`src/rtl/pwm_ramp_ctrl_if.sv`:
```
// Command and status bundle for the PWM duty ramp controller.
// The master side offers target duty commands and observes the ramp status.
// The slave side is the controller itself.
interface pwm_ramp_ctrl_if;
    logic        cmd_valid;
    logic [25:0] cmd_duty;
    logic        cmd_ready;
    logic [25:0] duty_out;
    logic        period_tick;
    logic        busy;
    logic        done;

    modport master (
        output cmd_valid,
        output cmd_duty,
        input  cmd_ready,
        input  duty_out,
        input  period_tick,
        input  busy,
        input  done
    );

    modport slave (
        input  cmd_valid,
        input  cmd_duty,
        output cmd_ready,
        output duty_out,
        output period_tick,
        output busy,
        output done
    );
endinterface

```
`src/rtl/pwm_ramp_ctrl.sv`:
```
// PWM duty ramp controller.
// Accepts a target duty, clamps it to the legal window, and walks duty_out
// toward it by at most STEP per PWM frame. Updates happen only at frame
// boundaries, so every frame sees one constant duty value.
module pwm_ramp_ctrl #(
    parameter int unsigned PERIOD   = 2000000,
    parameter int unsigned DUTY_MIN = 50000,
    parameter int unsigned DUTY_MAX = 240000,
    parameter int unsigned STEP     = 1000
) (
    input logic           clk,
    input logic           rst,
    pwm_ramp_ctrl_if.slave bus
);

    typedef enum logic {
        IDLE = 1'b0,
        RAMP = 1'b1
    } state_t;

    localparam logic [25:0]        PERIOD_W   = 26'(PERIOD);
    localparam logic [25:0]        DUTY_MIN_W = 26'(DUTY_MIN);
    localparam logic [25:0]        DUTY_MAX_W = 26'(DUTY_MAX);
    localparam logic [25:0]        STEP_W     = 26'(STEP);
    localparam logic signed [26:0] STEP_S     = 27'(STEP);

    logic [25:0]        counter_q, counter_d;
    state_t             state_q, state_d;
    logic [25:0]        duty_q, duty_d;
    logic [25:0]        target_q, target_d;
    logic               cmd_ready_q, cmd_ready_d;
    logic               busy_q, busy_d;
    logic               done_q, done_d;

    logic               period_tick;
    logic               accept;
    logic [25:0]        clamped;
    logic signed [26:0] diff;
    logic signed [26:0] diff_abs;

    assign period_tick = (counter_q == PERIOD_W);
    assign accept      = bus.cmd_valid && cmd_ready_q;

    // Clamp the offered target into the legal duty window.
    always_comb begin
        clamped = bus.cmd_duty;
        if (bus.cmd_duty < DUTY_MIN_W) begin
            clamped = DUTY_MIN_W;
        end else if (bus.cmd_duty > DUTY_MAX_W) begin
            clamped = DUTY_MAX_W;
        end
    end

    // Signed distance to the target; one extra bit keeps both directions exact.
    always_comb begin
        diff     = $signed({1'b0, target_q}) - $signed({1'b0, duty_q});
        diff_abs = (diff < 0) ? -diff : diff;
    end

    // Next-state logic for the frame counter, ramp FSM and registered outputs.
    // A command repeating the value just reached while done is already
    // pulsing is covered by that pulse, so done never stretches to two cycles.
    always_comb begin
        counter_d   = period_tick ? 26'd0 : counter_q + 26'd1;
        state_d     = state_q;
        duty_d      = duty_q;
        target_d    = target_q;
        cmd_ready_d = cmd_ready_q;
        busy_d      = busy_q;
        done_d      = 1'b0;
        case (state_q)
            IDLE: begin
                if (accept) begin
                    target_d = clamped;
                    if (clamped == duty_q) begin
                        done_d = !done_q;
                    end else begin
                        state_d     = RAMP;
                        cmd_ready_d = 1'b0;
                        busy_d      = 1'b1;
                    end
                end
            end
            RAMP: begin
                if (period_tick) begin
                    if (diff_abs <= STEP_S) begin
                        duty_d      = target_q;
                        state_d     = IDLE;
                        cmd_ready_d = 1'b1;
                        busy_d      = 1'b0;
                        done_d      = 1'b1;
                    end else if (diff < 0) begin
                        duty_d = duty_q - STEP_W;
                    end else begin
                        duty_d = duty_q + STEP_W;
                    end
                end
            end
            default: begin
                state_d = IDLE;
            end
        endcase
    end

    // State register; reset wins over any command or tick in the same cycle.
    always_ff @(posedge clk) begin
        if (rst) begin
            counter_q   <= 26'd0;
            state_q     <= IDLE;
            duty_q      <= DUTY_MIN_W;
            target_q    <= DUTY_MIN_W;
            cmd_ready_q <= 1'b1;
            busy_q      <= 1'b0;
            done_q      <= 1'b0;
        end else begin
            counter_q   <= counter_d;
            state_q     <= state_d;
            duty_q      <= duty_d;
            target_q    <= target_d;
            cmd_ready_q <= cmd_ready_d;
            busy_q      <= busy_d;
            done_q      <= done_d;
        end
    end

    assign bus.cmd_ready   = cmd_ready_q;
    assign bus.duty_out    = duty_q;
    assign bus.period_tick = period_tick;
    assign bus.busy        = busy_q;
    assign bus.done        = done_q;

endmodule

```
`src/flat_wrapper.sv`:
```
// flat-port wrapper written by rule: the top's interface ports become plain ports
module pwm_ramp_ctrl_flat 
#(
    parameter int unsigned PERIOD   = 2000000,
    parameter int unsigned DUTY_MIN = 50000,
    parameter int unsigned DUTY_MAX = 240000,
    parameter int unsigned STEP     = 1000
)
  (clk, rst, bus_cmd_valid, bus_cmd_duty, bus_cmd_ready, bus_duty_out, bus_period_tick, bus_busy, bus_done);
  pwm_ramp_ctrl_if bus_i ();
  input logic clk;
  input logic rst;
  input wire logic [$bits(bus_i.cmd_valid)-1:0] bus_cmd_valid;
  input wire logic [$bits(bus_i.cmd_duty)-1:0] bus_cmd_duty;
  output wire logic [$bits(bus_i.cmd_ready)-1:0] bus_cmd_ready;
  output wire logic [$bits(bus_i.duty_out)-1:0] bus_duty_out;
  output wire logic [$bits(bus_i.period_tick)-1:0] bus_period_tick;
  output wire logic [$bits(bus_i.busy)-1:0] bus_busy;
  output wire logic [$bits(bus_i.done)-1:0] bus_done;
  assign bus_i.cmd_valid = bus_cmd_valid;
  assign bus_i.cmd_duty = bus_cmd_duty;
  assign bus_cmd_ready = bus_i.cmd_ready;
  assign bus_duty_out = bus_i.duty_out;
  assign bus_period_tick = bus_i.period_tick;
  assign bus_busy = bus_i.busy;
  assign bus_done = bus_i.done;
  pwm_ramp_ctrl #(.PERIOD(PERIOD), .DUTY_MIN(DUTY_MIN), .DUTY_MAX(DUTY_MAX), .STEP(STEP)) u_core (.clk(clk), .rst(rst), .bus(bus_i));
endmodule
```
`config.mk`:
```
export PLATFORM = ihp-sg13g2
export DESIGN_NAME = pwm_ramp_ctrl_flat
export DESIGN_NICKNAME = d
export VERILOG_FILES = /design/src/rtl/pwm_ramp_ctrl_if.sv /design/src/rtl/pwm_ramp_ctrl.sv /design/src/flat_wrapper.sv
export SDC_FILE = /design/constraint.sdc
export NUM_CORES = 1
export LEC_CHECK = 0
export BUFFER_PORTS_ARGS = -buffer_cell sg13g2_buf_2
export CAP_MARGIN = 20
export CORE_ASPECT_RATIO = 0.6
export CORE_MARGIN = 20
export CORE_UTILIZATION = 65
export DETAILED_ROUTE_END_ITERATION = 12
export PLACE_DENSITY_LB_ADDON = 0.2
export REMOVE_ABC_BUFFERS = 1
export SYNTH_ARGS = -nofsm -noshare
export SYNTH_HDL_FRONTEND = slang
export SYNTH_SLANG_ARGS = --single-unit
```
`constraint.sdc`:
```
create_clock -name clk -period 5.3 [get_ports clk]
set_input_delay 0.53 -clock clk [delete_from_list [all_inputs] [get_ports clk]]
set_output_delay 0.53 -clock clk [all_outputs]
set_load 0.02 [all_outputs]
```
## After elaboration in Yosys (flattened, before gate mapping)

Cells that the tools add are included.

- Order comparisons: 4
- Reductions and logical operators: 6
- Add/subtract/negate cells: 5
- Equal/unequal tests: 6
- Bitwise logic cells: 1
- Muxes and demuxes: 25

Operators by type and width:

| cell | count |
|---|---|
| 2-to-1 mux 26 bit | 4 |
| less-or-equal comparator 27 x 11 -> 1 bit (second input constant) | 1 |
| less-than comparator 27 x 1 -> 1 bit (second input constant) | 1 |
| 2-to-1 mux 27 bit | 1 |
| negator 27 bit | 1 |
| subtractor 26 x 26 -> 27 bit | 1 |
| adder 26 x 1 -> 26 bit (second input constant) | 1 |
| adder 26 x 10 -> 26 bit (second input constant) | 1 |
| equality test 26 x 21 -> 1 bit (second input constant) | 1 |
| equality test 26 bit | 1 |
| greater-than comparator 26 x 18 -> 1 bit (second input constant) | 1 |
| less-than comparator 26 x 16 -> 1 bit (second input constant) | 1 |
| subtractor 26 x 10 -> 26 bit (second input constant) | 1 |
| 2-to-1 mux 1 bit | 16 |
| case mux 1 bit (2 select lines) | 4 |
| inequality test 2 bit (second input constant) | 3 |
| AND reduction 2 bit | 2 |
| AND reduction 4 bit | 1 |
| inequality test 2 x 1 -> 1 bit (second input constant) | 1 |
| OR reduction 2 bit | 1 |
| logical AND 1 bit | 1 |
| zero test 1 bit | 1 |
| inverter 1 bit | 1 |

- Register bits after elaboration: 82
- Input bits: 29
- Word-level logic and storage cells: 54
- Output and inout bits: 30

## Logic depth before layout (Yosys ltp)

Gate-level depths: netlist (run 1).

- Depth in word-level cells: 7
- Gate-level depth with buffers: 21
- Gate-level depth less buffers: 14

## Worst setup path after synthesis (run 1)

Ideal clock, no wire load.

- Path kind: register -> register
- Start: register u_core.duty_q[1] (netlist: u_core.bus.duty_out[1])
- End: register u_core.duty_q[5] (netlist: u_core.bus.duty_out[5])
- Arrival: 2524 ps
- Path buffers: 6
- Data required time: 5174 ps
- Clock period less this slack: 2650 ps
- Setup time: 126 ps
- Cell stages (with the launch flop): 21
- Setup slack: 2650 ps
- Path through: dfrbpq_1 -> buf_8 -> nand2b_2 -> a221oi_1 -> or2_1 -> buf_2 -> a21o_1 -> buf_8 -> nor3_1 -> o21ai_1 -> mux2_2 -> and4_1 -> buf_2 -> a21oi_1 -> nand4_1 -> a221oi_1 -> and2_1 -> buf_8 -> buf_8 -> a22oi_1 -> a21oi_1

- Cells in the longest elaborated chain, start to end: 5
- Elaborated cells between the ends (all ways): 9
- Classes of those cells: add/sub: 4; order compare: 2; mux: 3

RTL lines:

| what | RTL line | source |
|---|---|---|
| from (decl) | pwm_ramp_ctrl.sv:29 | `logic [25:0] duty_q, duty_d;` |
| from (signal assigned) | pwm_ramp_ctrl.sv:118 | `duty_q <= duty_d;` |
| subtractor 26 x 26 -> 27 bit | pwm_ramp_ctrl.sv:56 | `diff = $signed({1'b0, target_q}) - $signed({1'b0, duty_q});` |
| negator 27 bit / less-than comparator 27 x 1 -> 1 bit (equally long branches) | pwm_ramp_ctrl.sv:57, pwm_ramp_ctrl.sv:92 |  |
| 2-to-1 mux 27 bit | pwm_ramp_ctrl.sv:57 | `diff_abs = (diff < 0) ? -diff : diff;` |
| less-or-equal comparator 27 x 11 -> 1 bit | pwm_ramp_ctrl.sv:86 | `if (diff_abs <= STEP_S) begin` |
| 2-to-1 mux 26 bit (*) | pwm_ramp_ctrl.sv:86 |  |

Mark *: on every way between the ends. The rest lies on a longest branch, timed or not.
A chain may end at the register's enable or synchronous reset.

## Worst setup path in the final report (run 1)

- Start: register u_core.duty_q[1] (netlist: u_core.bus.duty_out[1])
- End: register u_core.duty_q[11] (netlist: u_core.bus.duty_out[11])

The elaborated chain is that of the path after synthesis.

==> reports/results.tsv, run 1 <==
metric	value	unit
post-route ant nets	0	
R2R Path Start	u_core.bus.duty_out[1]$_SDFFE_PP0P_	
1st-iter DRT viols	579	
Critical Path RT	5.46	ns
largest net degree at the start of global routing	17	
cell count after synthesis	953	
Synth Cell Area	0.0119	mm²
worst skew pair latency	0.29	ns
die width	215	µm
Yosys cell types	35	
initial antenna violation count	0	
Reg2Reg Setup Slack	1.80	ns
drt wl/cell	25.7	µm
FP Rows	27	
Cell Pwr Density	130	mW/mm²
critical setup path kind	reg -> reg	
Port-buffer cells	58	
Multi-input gate area	0.00736	mm²
Synth Flop Type	dfrbpq_1	
Final setup viols	0	
CTS sink count	74	
Post-Route WL	27.7	mm
setup TNS	0	ns
LEAKAGE	345	nW
dpl ws	1.95	ns
Max Slew Vio Count	0	
clk_skew	0.00484	ns
Via density	6.59	
DP HPWL	21.5	mm
Seq/Total Area, Yosys	30.4	%
RSZ-0062 raised after global routing	false	
Final Worst Setup Slack	1.80	ns
fin nets	1103	
Hold Fails Final Rpt	0	
register area	0.00363	mm²
Peak Freq	0.286	GHz
CTS clk-pin slew, worst paths	0.03	ns
total number of vias	7102	
DRC violations left	0	
CTS tree	built	
startpoint types	flop	
H-tree depth	4	
Filler cells	841	
Syn-to-layout area delta	12.6	%
Seq cells post-synth	74	
nature of the critical path endpoint	flop	
Worst Tran Pin Value	0.575	ns
slew margin rel.	77.0	%
status	finished, violations left	
Synth Warn #	1	
highest ir drop seen on vdd	6450	µV
total gr overflow	0	
die height	145	µm
worst hold path type	reg -> reg	
post-CTS sizing	0	
vias in the first global route	7111	
hold_sp	u_core.bus.duty_out[25]$_SDFFE_PP0P_	
starting density of the core	67.0	%
failing checks	fanout limit	
Core ar.	0.0178	mm²
Synth Area per Inst	12.5	µm²
number of tapcells	0	
hold buffers post-CTS	0	
first-pass GRT wire length	43.5	mm
I/O Pins	59	
cts bufs inserted	17	
share of cells above drive strength 1	7.70	%
Final min period	3.50	ns
routability cong.	0.591	
Hold Crit Depth	2	
GRT Total Usage	11.7	%
# Post-CTS Setup Buffers	0	
ant diodes	0	
max_cap viols	0	
worst reg2reg path endpoint	u_core.bus.duty_out[11]$_SDFFE_PP0P_	
ratio of final minimum period to clock period	65.9	%
CP max FO	8	
DIE AREA	0.0312	mm²
end of the worst hold path	u_core.bus.duty_out[25]$_SDFFE_PP0P_	
max-fanout violation count	1	
First-pass DRT Iterations	4	
CP Data Arrival Time	3.66	ns
root buf cell	buf_8	
worst r2r path cells	16	
hold_ws	0.320	ns
Max clock buf depth	2	
[cells in the mapped netlist (all sizes together), types with 32 or more instances]
library cell  count  area share (%)
nand4            32             2.9
and2             42             3.2
nand2            80             4.9
a21oi            75             5.9
xnor2            33             4.0
nor3             49             3.7
dfrbpq           74              30
o21ai            80             6.1
nand2b           35             2.7
nor2             98             6.0
nand3            57             4.3
buf              91             6.5
[critical path: stages (launching register included)]
cell      delay (ns)
dfrbpq_1        0.24
nor2b_1         0.19
a221oi_1        0.12
o21ai_1         0.35
a21o_1          0.28
and3_1          0.15
nor4_1          0.06
a221oi_1        0.31
and4_1          0.27
nand2_2         0.10
mux2_1          0.14
a221oi_1        0.28
and2_1          0.24
buf_1           0.19
buf_1           0.22
a22oi_1         0.11
a21oi_1         0.08
[final cells by class]
cell class                 instances  share of cell area [%]
clock buffer                      17                    5.57
clock inverter                     6                   0.243
inverter                          31                    1.25
multi-input combinational        756                    54.7
sequential                        74                    26.9
tie                               74                    3.99
timing repair buffer             120                    7.26
[cell usage in the layout, fill, tap and decap left out, types with 4 or more instances in the layout]
| cell type | count |
|---|---|
| a221oi_1 | 10 |
| dfrbpq_1 | 74 |
| and4_1 | 7 |
| nand3_1 | 57 |
| nand2b_1 | 34 |
| a21oi_2 | 4 |
| and2_1 | 42 |
| nor2_1 | 97 |
| nor4_1 | 24 |
| nand4_1 | 32 |
| or2_1 | 9 |
| xnor2_1 | 33 |
| inv_1 | 37 |
| xor2_1 | 19 |
| nand3b_1 | 9 |
| a21oi_1 | 71 |
| buf_1 | 62 |
| o21ai_1 | 80 |
| mux2_1 | 10 |
| a22oi_1 | 23 |
| buf_16 | 16 |
| nor2b_1 | 28 |
| nand2_1 | 79 |
| or4_1 | 8 |
| and3_1 | 11 |
| tiehi | 74 |
| or3_1 | 4 |
| buf_2 | 58 |
| a21o_1 | 12 |
| nor3_1 | 49 |
[per-stage QoR]
step	cell area, µm²	cells	util, %	power (mW)
2_1_floorplan	11700	935	-	0.988
3_3_place_gp	12700	1055	71.1	1.07
3_5_place_dp	12700	1055	71.1	1.08
4_1_cts	13500	1078	75.4	1.73
5_1_grt	13500	1078	75.4	1.80
6_report	13500	1078	75.4	1.74
[worst max path at each step]
| stage | end | cells past startpoint | from | slack (ns) |
|---|---|---|---|---|
| final | u_core.bus.duty_out[11]$_SDFFE_PP0P_ | 16 | u_core.bus.duty_out[1]$_SDFFE_PP0P_ | 1.80 |
| after global routing | u_core.bus.duty_out[11]$_SDFFE_PP0P_ | 16 | u_core.target_q[2]$_SDFFE_PP0P_ | 1.59 |
| after CTS | u_core.bus.duty_out[11]$_SDFFE_PP0P_ | 16 | u_core.bus.duty_out[1]$_SDFFE_PP0P_ | 1.90 |
| after detailed placement | u_core.bus.duty_out[12]$_SDFFE_PP0P_ | 16 | u_core.bus.duty_out[0]$_SDFFE_PP0P_ | 1.95 |
| after global placement | u_core.bus.duty_out[15]$_SDFFE_PP1P_ | 16 | u_core.bus.duty_out[0]$_SDFFE_PP0P_ | 2.11 |
| after floorplan | u_core.bus.duty_out[14]$_SDFFE_PP1P_ | 14 | u_core.bus.duty_out[6]$_SDFFE_PP1P_ | 2.29 |
[layer usage]
metal	global-route usage (%)	wire, µm	up-vias
Metal4	0.0842	1360	29
Metal3	22.8	14700	313
Metal5	0.417	339	-
Metal1	-	-	3534
Metal2	23.2	11300	3226
[logic make-up after synthesis]
kind of cell    count (synthesis)  share of synthesized area [%]
simple gates                  493                           37.1
compound gates                200                           16.5
buf+inv                       122                           7.93
flops                          74                           30.4
xor+xnor                       52                           6.32
mux                            11                           1.69
other cells                     1                         0.0608
[flip-flops by register name, summed over array words and instances (netlist names)]
register,flops
u_core.target_q,18
u_core.bus.busy,1
u_core.counter_q,26
u_core.bus.duty_out,26
u_core.bus.done,1
u_core.bus.cmd_ready,1
u_core.state_q,1
[power breakdown]
group          switching, mW  internal (mW)  total, mW
combinational          0.197          0.115      0.312
clock                  0.204          0.454      0.658
sequential            0.0133          0.760      0.774
total                  0.414           1.33       1.74
No activity file was read; power rests on OpenSTA's default activity.
==> run 2: changes to the inputs <==
--- a/config.mk
+++ b/config.mk
@@ -9,7 +9,7 @@
 export CAP_MARGIN = 20
 export CORE_ASPECT_RATIO = 0.6
 export CORE_MARGIN = 20
-export CORE_UTILIZATION = 65
+export CORE_UTILIZATION = 56
 export DETAILED_ROUTE_END_ITERATION = 12
 export PLACE_DENSITY_LB_ADDON = 0.2
 export REMOVE_ABC_BUFFERS = 1
==> constraint.sdc (replaced) <==
create_clock -name clk -period 2.89 [get_ports clk]
set_input_delay 0.289 -clock clk [delete_from_list [all_inputs] [get_ports clk]]
set_output_delay 0.289 -clock clk [all_outputs]
set_load 0.02 [all_outputs]
==> reports/results.tsv, run 2 (synthesized netlist as in run 1, its figures left out) <==
metric	value	unit	change
status	finished, violations left		
failing checks	fanout limit		
number of tapcells	0		unchanged
DRC violations left	0		unchanged
1st-iter DRT viols	396		-32%
Peak Freq	0.357	GHz	+25%
first-pass GRT wire length	44.1	mm	+1.3%
FP Rows	29		+7.4%
fin nets	1146		+3.9%
Metal3 Wirelength	15.3	mm	+4.0%
CP max FO	5		-3
highest metal used	Metal5		
register area	0.00363	mm²	unchanged
share of cells above drive strength 1	9.46	%	+1.8 points
Metal4 wire length	1.04	mm	-24%
CTS tree	built		
highest-count cells in the layout ignoring fill and taps	97 x nor2_1, 89 x buf_1, 80 x o21ai_1		
routability cong.	0.520		-12%
Port-buffer cells	58		unchanged
Cell Pwr Density	235	mW/mm²	+81%
clk_skew	0.00781	ns	+0.00298 ns
worst hold path type	in -> reg		
total number of vias	7163		+0.86%
First-pass DRT Iterations	5		+1
DP HPWL	22.6	mm	+5.4%
largest net degree at the start of global routing	17		unchanged
initial antenna violation count	0		unchanged
Max Slew Vio Count	0		unchanged
H-tree depth	4		unchanged
total gr overflow	0		unchanged
Worst Tran Pin Value	0.441	ns	-0.135 ns
Final setup viols	0		unchanged
setup TNS	0	ns	unchanged
I/O Pins	59		unchanged
CTS clk-pin slew, worst paths	0.03	ns	about the same
starting density of the core	57.9	%	-9.1 points
placed instance count	1087		+3.0%
GRT Total Usage	10.8	%	-0.91 points
startpoint types	flop		
max-fanout violation count	1		unchanged
cts bufs inserted	17		unchanged
hold_ws	0.216	ns	-0.104 ns
Metal2 wire length	12.0	mm	+6.0%
Core ar.	0.0206	mm²	+16%
critical setup path kind	reg -> reg		
Syn-to-layout area delta	16.2	%	
Multi-input gate area	0.00741	mm²	+0.59%
ratio of final minimum period to clock period	97.0	%	+31 points
drt wl/cell	25.7	µm	-0.14%
max_cap viols	0		unchanged
die height	153	µm	+5.6%
post-route ant nets	0		unchanged
Critical Path RT	3.06	ns	-2.40 ns
DIE AREA	0.0350	mm²	+12%
LEAKAGE	487	nW	+41%
die width	229	µm	+6.3%
worst skew pair latency	0.30	ns	about the same
non-filler cells, final	1121		+4.0%
Max clock buf depth	2		unchanged
root buf cell	buf_8		
Via density	6.39		-3.0%
utilization after layout	67.3	%	-8.2 points
Hold Fails Final Rpt	0		unchanged
CP Data Arrival Time	2.98	ns	-0.68 ns
Post-Route WL	28.8	mm	+3.8%
highest ir drop seen on vdd	4910	µV	-24%
nature of the critical path endpoint	flop		
most common cell after layout, fill and taps aside	nor2_1		
vias in the first global route	7205		+1.3%
Final min period	2.80	ns	-0.692 ns
Filler cells	1092		+30%
ant diodes	0		unchanged
CTS sink count	74		unchanged
slew margin rel.	82.4	%	+5.4 points
## run 2: final cells by class
type                            instances  area share (%)
Multi-Input combinational cell        756            53.4
Sequential cell                        74            26.1
Clock inverter                          6           0.235
Inverter                               31            1.22
Timing Repair Buffer                  163            9.79
Clock buffer                           17            5.40
Tie cell                               74            3.87
## run 2: worst paths after layout
kind	from	to	slack [ns]	depth (start not counted)
setup / recovery	u_core.target_q[8]$_SDFFE_PP1P_	u_core.bus.duty_out[8]$_SDFFE_PP1P_	0.09	16
hold / removal	bus_cmd_duty[3]	u_core.target_q[3]$_SDFFE_PP0P_	0.22	3
setup reg to reg	u_core.target_q[8]$_SDFFE_PP1P_	u_core.bus.duty_out[8]$_SDFFE_PP1P_	0.09	16
hold reg to reg	u_core.bus.duty_out[25]$_SDFFE_PP0P_	u_core.bus.duty_out[25]$_SDFFE_PP0P_	0.31	2
## run 2: where the power goes
group	total [mW]	internal [mW]	switching, mW
Clock	1.22	0.834	0.382
Sequential	1.42	1.39	0.0214
Combinational	0.628	0.249	0.379
## run 2: worst max-delay path: stages (launching register included)
cell and delay (ns):
dfrbpq_1 0.27, nand2b_1 0.16, nand3_1 0.15, nor3_1 0.17, a21oi_1 0.14, a21oi_2 0.16, a21oi_1 0.17, o21ai_1 0.14
nand3b_1 0.20, a21oi_1 0.15, nand4_1 0.15, a221oi_1 0.17, buf_2 0.15, and2_1 0.14, buf_1 0.15, nand3_1 0.14
nand4_1 0.07
## run 2: layer usage
| layer | track usage (%) | up-vias |
|---|---|---|
| Metal5 | 0.619 | - |
| Metal3 | 21.2 | 264 |
| Metal2 | 20.9 | 3253 |
| Metal4 | 0.0627 | 34 |
| Metal1 | - | 3612 |
## run 2: repair_timing
action	CTS	global route
hold buffers	0	0
endpoints found under the hold margin	0	0
resized for setup	1	11
pin swaps	3	7
endpoints found under the setup margin	7	30
setup buffers	1	10
## run 2: stage by stage
stage | total power, mW | setup WS (ns) | cell area (µm²)
after floorplan | 1.81 | -0.117 | 11700
after global placement | 1.99 | 0.0128 | 12900
after detailed placement | 2.00 | -0.00867 | 12900
after CTS | 3.23 | 0.00754 | 13700
after global routing | 3.37 | -0.0194 | 13900
final | 3.26 | 0.0873 | 13900
==> run 3: changes to the inputs <==
--- a/config.mk
+++ b/config.mk
@@ -5,11 +5,14 @@
 export SDC_FILE = /design/constraint.sdc
 export NUM_CORES = 1
 export LEC_CHECK = 0
+export ABC_AREA = 1
 export BUFFER_PORTS_ARGS = -buffer_cell sg13g2_buf_2
 export CAP_MARGIN = 20
+export CELL_PAD_IN_SITES_DETAIL_PLACEMENT = 0
+export CELL_PAD_IN_SITES_GLOBAL_PLACEMENT = 2
 export CORE_ASPECT_RATIO = 0.6
 export CORE_MARGIN = 20
-export CORE_UTILIZATION = 56
+export CORE_UTILIZATION = 33
 export DETAILED_ROUTE_END_ITERATION = 12
 export PLACE_DENSITY_LB_ADDON = 0.2
 export REMOVE_ABC_BUFFERS = 1
==> reports/results.tsv, run 3 <==
metric	value	unit	change
Worst Tran Pin Value	0.309	ns	-0.132 ns
max-fanout violation count	1		unchanged
worst skew pair latency	0.31	ns	about the same
fin nets	1281		+12%
largest net degree at the start of global routing	17		unchanged
I/O Pins	59		unchanged
Core ar.	0.0315	mm²	+53%
root buf cell	buf_8		
Synth Flop Type	dfrbpq_1		
1st-iter DRT viols	191		-52%
ratio of final minimum period to clock period	117	%	+20 points
Max clock buf depth	2		unchanged
post-synth top area cell	dfrbpq_1		
Final Worst Setup Slack	-0.489	ns	-0.576 ns
Synth Cell Area	0.0106	mm²	-11%
Synth top area share	34.1	%	+3.8 points
Reg2Reg Setup Slack	-0.49	ns	-0.58 ns
Via density	5.12		-20%
highest ir drop seen on vdd	11600	µV	+140%
failing checks	fanout limit, setup timing		
Critical Path RT	3.07	ns	about the same
First-pass DRT Iterations	4		-1
die height	179	µm	+17%
number of tapcells	0		unchanged
Most common cell on crit path	nand2_2		
register share of total power	41.2	%	-2.2 points
CTS clk-pin slew, worst paths	0.03	ns	about the same
Max Slew Vio Count	0		unchanged
DRC violations left	0		unchanged
Hold Fails Final Rpt	0		unchanged
total gr overflow	0		unchanged
critical setup path kind	reg -> reg		
worst reg2reg path endpoint	u_core.bus.duty_out[12]$_SDFFE_PP0P_		
combinational power share	23.3	%	+4.0 points
Seq cells post-synth	74		unchanged
status	finished, violations left		
main area contributors after synthesis	dfrbpq_1 34%, nand2_1 9.0%, inv_1 6.6%		
CP Data Arrival Time	3.56	ns	+0.58 ns
first-pass GRT wire length	44.1	mm	about the same
CTS tree	built		
Synth Warn #	1		unchanged
ant diodes	0		unchanged
cts bufs inserted	17		unchanged
max_cap viols	0		unchanged
R2R Path Start	u_core.target_q[2]$_SDFFE_PP0P_		
worst hold path type	in -> reg		
DP HPWL	23.0	mm	+1.8%
most frequent cell after synthesis	nand2_1		
Peak Freq	0.296	GHz	-17%
Crit-path slowest cell	dfrbpq_2		
share of cells above drive strength 1	13.8	%	+4.3 points
Switching Fraction	24.7	%	+0.72 points
vias in the first global route	6974		-3.2%
highest-count cells in the layout ignoring fill and taps	232 x buf_1, 132 x inv_1, 111 x nand2_1		
non-filler cells, final	1256		+12%
placed instance count	1178		+8.4%
Net Sw Power	855	µW	+9.2%
CP max FO	5		unchanged
Hold Crit Depth	2		-1
post-route ant nets	0		unchanged
dpl cell area	0.0129	mm²	-0.49%
family with the most delay on the worst path	simple AND/OR/NAND/NOR gates		
Final setup viols	30		+30
Filler cells	2078		+90%
Post-Route WL	28.4	mm	-1.5%
starting density of the core	33.8	%	-24 points
total number of vias	6436		-10%
die width	272	µm	+19%
CTS sink count	74		unchanged
Seq/Total Area, Yosys	34.1	%	+3.8 points
Clock power frac	35.5	%	-1.8 points
hold buffers post-CTS	0		unchanged
hold_sp	rst		
initial antenna violation count	0		unchanged
slew margin rel.	87.7	%	+5.3 points
Syn-to-layout area delta	34.9	%	
startpoint types	flop		
drt wl/cell	22.6	µm	-12%
Final min period	3.38	ns	+0.576 ns
Port-buffer cells	58		unchanged
Yosys cell types	33		-5.7%
RSZ-0062 raised after global routing	true		
LEAKAGE	1120	nW	+130%
end of the worst hold path	u_core.bus.duty_out[7]$_SDFFE_PP0P_		
hold_ws	0.205	ns	-0.0107 ns
nature of the critical path endpoint	flop		
DIE AREA	0.0486	mm²	+39%
FP Rows	36		+24%
Crit path largest cell delay	0.19	ns	-0.08 ns
Synth Area per Inst	12.0	µm²	-4.4%
cell count after synthesis	887		-6.9%
synth cell count leaders	132 x nand2_1, 129 x inv_1, 94 x nor2_1, 77 x o21ai_1, 74 x dfrbpq_1		
worst r2r path cells	43		+27
H-tree depth	4		unchanged
post-route cell area	0.0143	mm²	+3.3%
WP buf/inv	9		+7
routability cong.	0.553		+6.4%
setup TNS	-12.86	ns	-12.86 ns
clk_skew	0.00972	ns	+0.00191 ns
GRT Total Usage	7.99	%	-2.8 points
Cell Pwr Density	241	mW/mm²	+2.6%
internal power	2.60	mW	+5.0%
most common cell after layout, fill and taps aside	buf_1		
==> run 3: cell types whose count changed in the layout (fill, tap and decap cells not counted), moves of 12 or more <==
cell | before | now
nand4_1 | 32 | 9
nor3_1 | 48 | 35
buf_1 | 89 | 232
xnor2_1 | 33 | 45
inv_1 | 37 | 132
nand2b_1 | 34 | 17
nor2b_1 | 28 | 7
nand2_1 | 79 | 111
nand2_2 | 1 | 44
nor2_2 | 1 | 14
and2_1 | 42 | 10
==> run 3: cells by family (layout without fill, tap and decap cells) <==
kind of cell	after synthesis	in the layout	share of synthesized area, %
AND/OR/NAND/NOR	419	419	33.2
buffers and inverters	173	469	10.6
AO/OA/AOI/OAI	165	165	14.5
flip-flops	74	74	34.1
XOR/XNOR	55	55	7.51
other	1	74	0.0683
==> run 3: worst max path at each step <==
stage	end	startpoint	cells after the start	slack, ns
floorplan	u_core.bus.duty_out[0]$_SDFFE_PP0P_	u_core.bus.duty_out[3]$_SDFFE_PP0P_	30	-0.45
global placement	u_core.bus.duty_out[25]$_SDFFE_PP0P_	u_core.target_q[2]$_SDFFE_PP0P_	42	-0.55
CTS	u_core.bus.duty_out[25]$_SDFFE_PP0P_	u_core.target_q[2]$_SDFFE_PP0P_	42	-0.45
global route	u_core.bus.duty_out[24]$_SDFFE_PP0P_	u_core.target_q[1]$_SDFFE_PP0P_	39	-0.86
finish	u_core.bus.duty_out[12]$_SDFFE_PP0P_	u_core.target_q[2]$_SDFFE_PP0P_	43	-0.49
detailed placement	u_core.bus.duty_out[25]$_SDFFE_PP0P_	u_core.target_q[1]$_SDFFE_PP0P_	42	-0.53
==> run 3: area by class of cell <==
class                   count  area (µm²)  share of cell area (%)
clock buffers              17         749                    5.23
clock inverters             6        32.7                   0.228
inverters                 135         769                    5.36
multi-input cells         639        5990                    41.8
flip-flops and latches     74        3630                    25.3
tie cells                  74         537                    3.74
repair buffers            311        2630                    18.3
==> run 3: metal layers <==
metal	vias to the layer above	track usage [%]	routed length [µm]
Metal5	-	0	0
Metal3	45	16.3	15900
Metal4	0	0	197
Metal2	2808	15.4	12300
Metal1	3583	-	-
==> run 3: per-stage QoR <==
step	worst slack [ns]	power (mW)	utilization (%)
2_1_floorplan	-0.453	1.86	-
3_3_place_gp	-0.554	2.16	40.8
3_5_place_dp	-0.531	2.16	40.8
4_1_cts	-0.450	3.46	45.0
5_1_grt	-0.859	3.63	45.6
6_report	-0.489	3.46	45.6
==> run 3: repair_timing <==
| action | CTS | global route |
|---|---|---|
| setup buffers | 48 | 12 |
| resized for setup | 28 | 26 |
| pin swaps | 17 | 22 |
| setup endpoints to repair | 30 | 34 |
| endpoints found under the hold margin | 0 | 0 |
==> run 3: power by group through the flow <==
stage | sequential (mW) | clock [mW] | combinational (mW)
2_1_floorplan | 1.43 | 0 | 0.430
3_3_place_gp | 1.43 | 0 | 0.724
3_5_place_dp | 1.43 | 0 | 0.721
4_1_cts | 1.42 | 1.25 | 0.785
5_1_grt | 1.42 | 1.31 | 0.904
6_report | 1.42 | 1.23 | 0.807
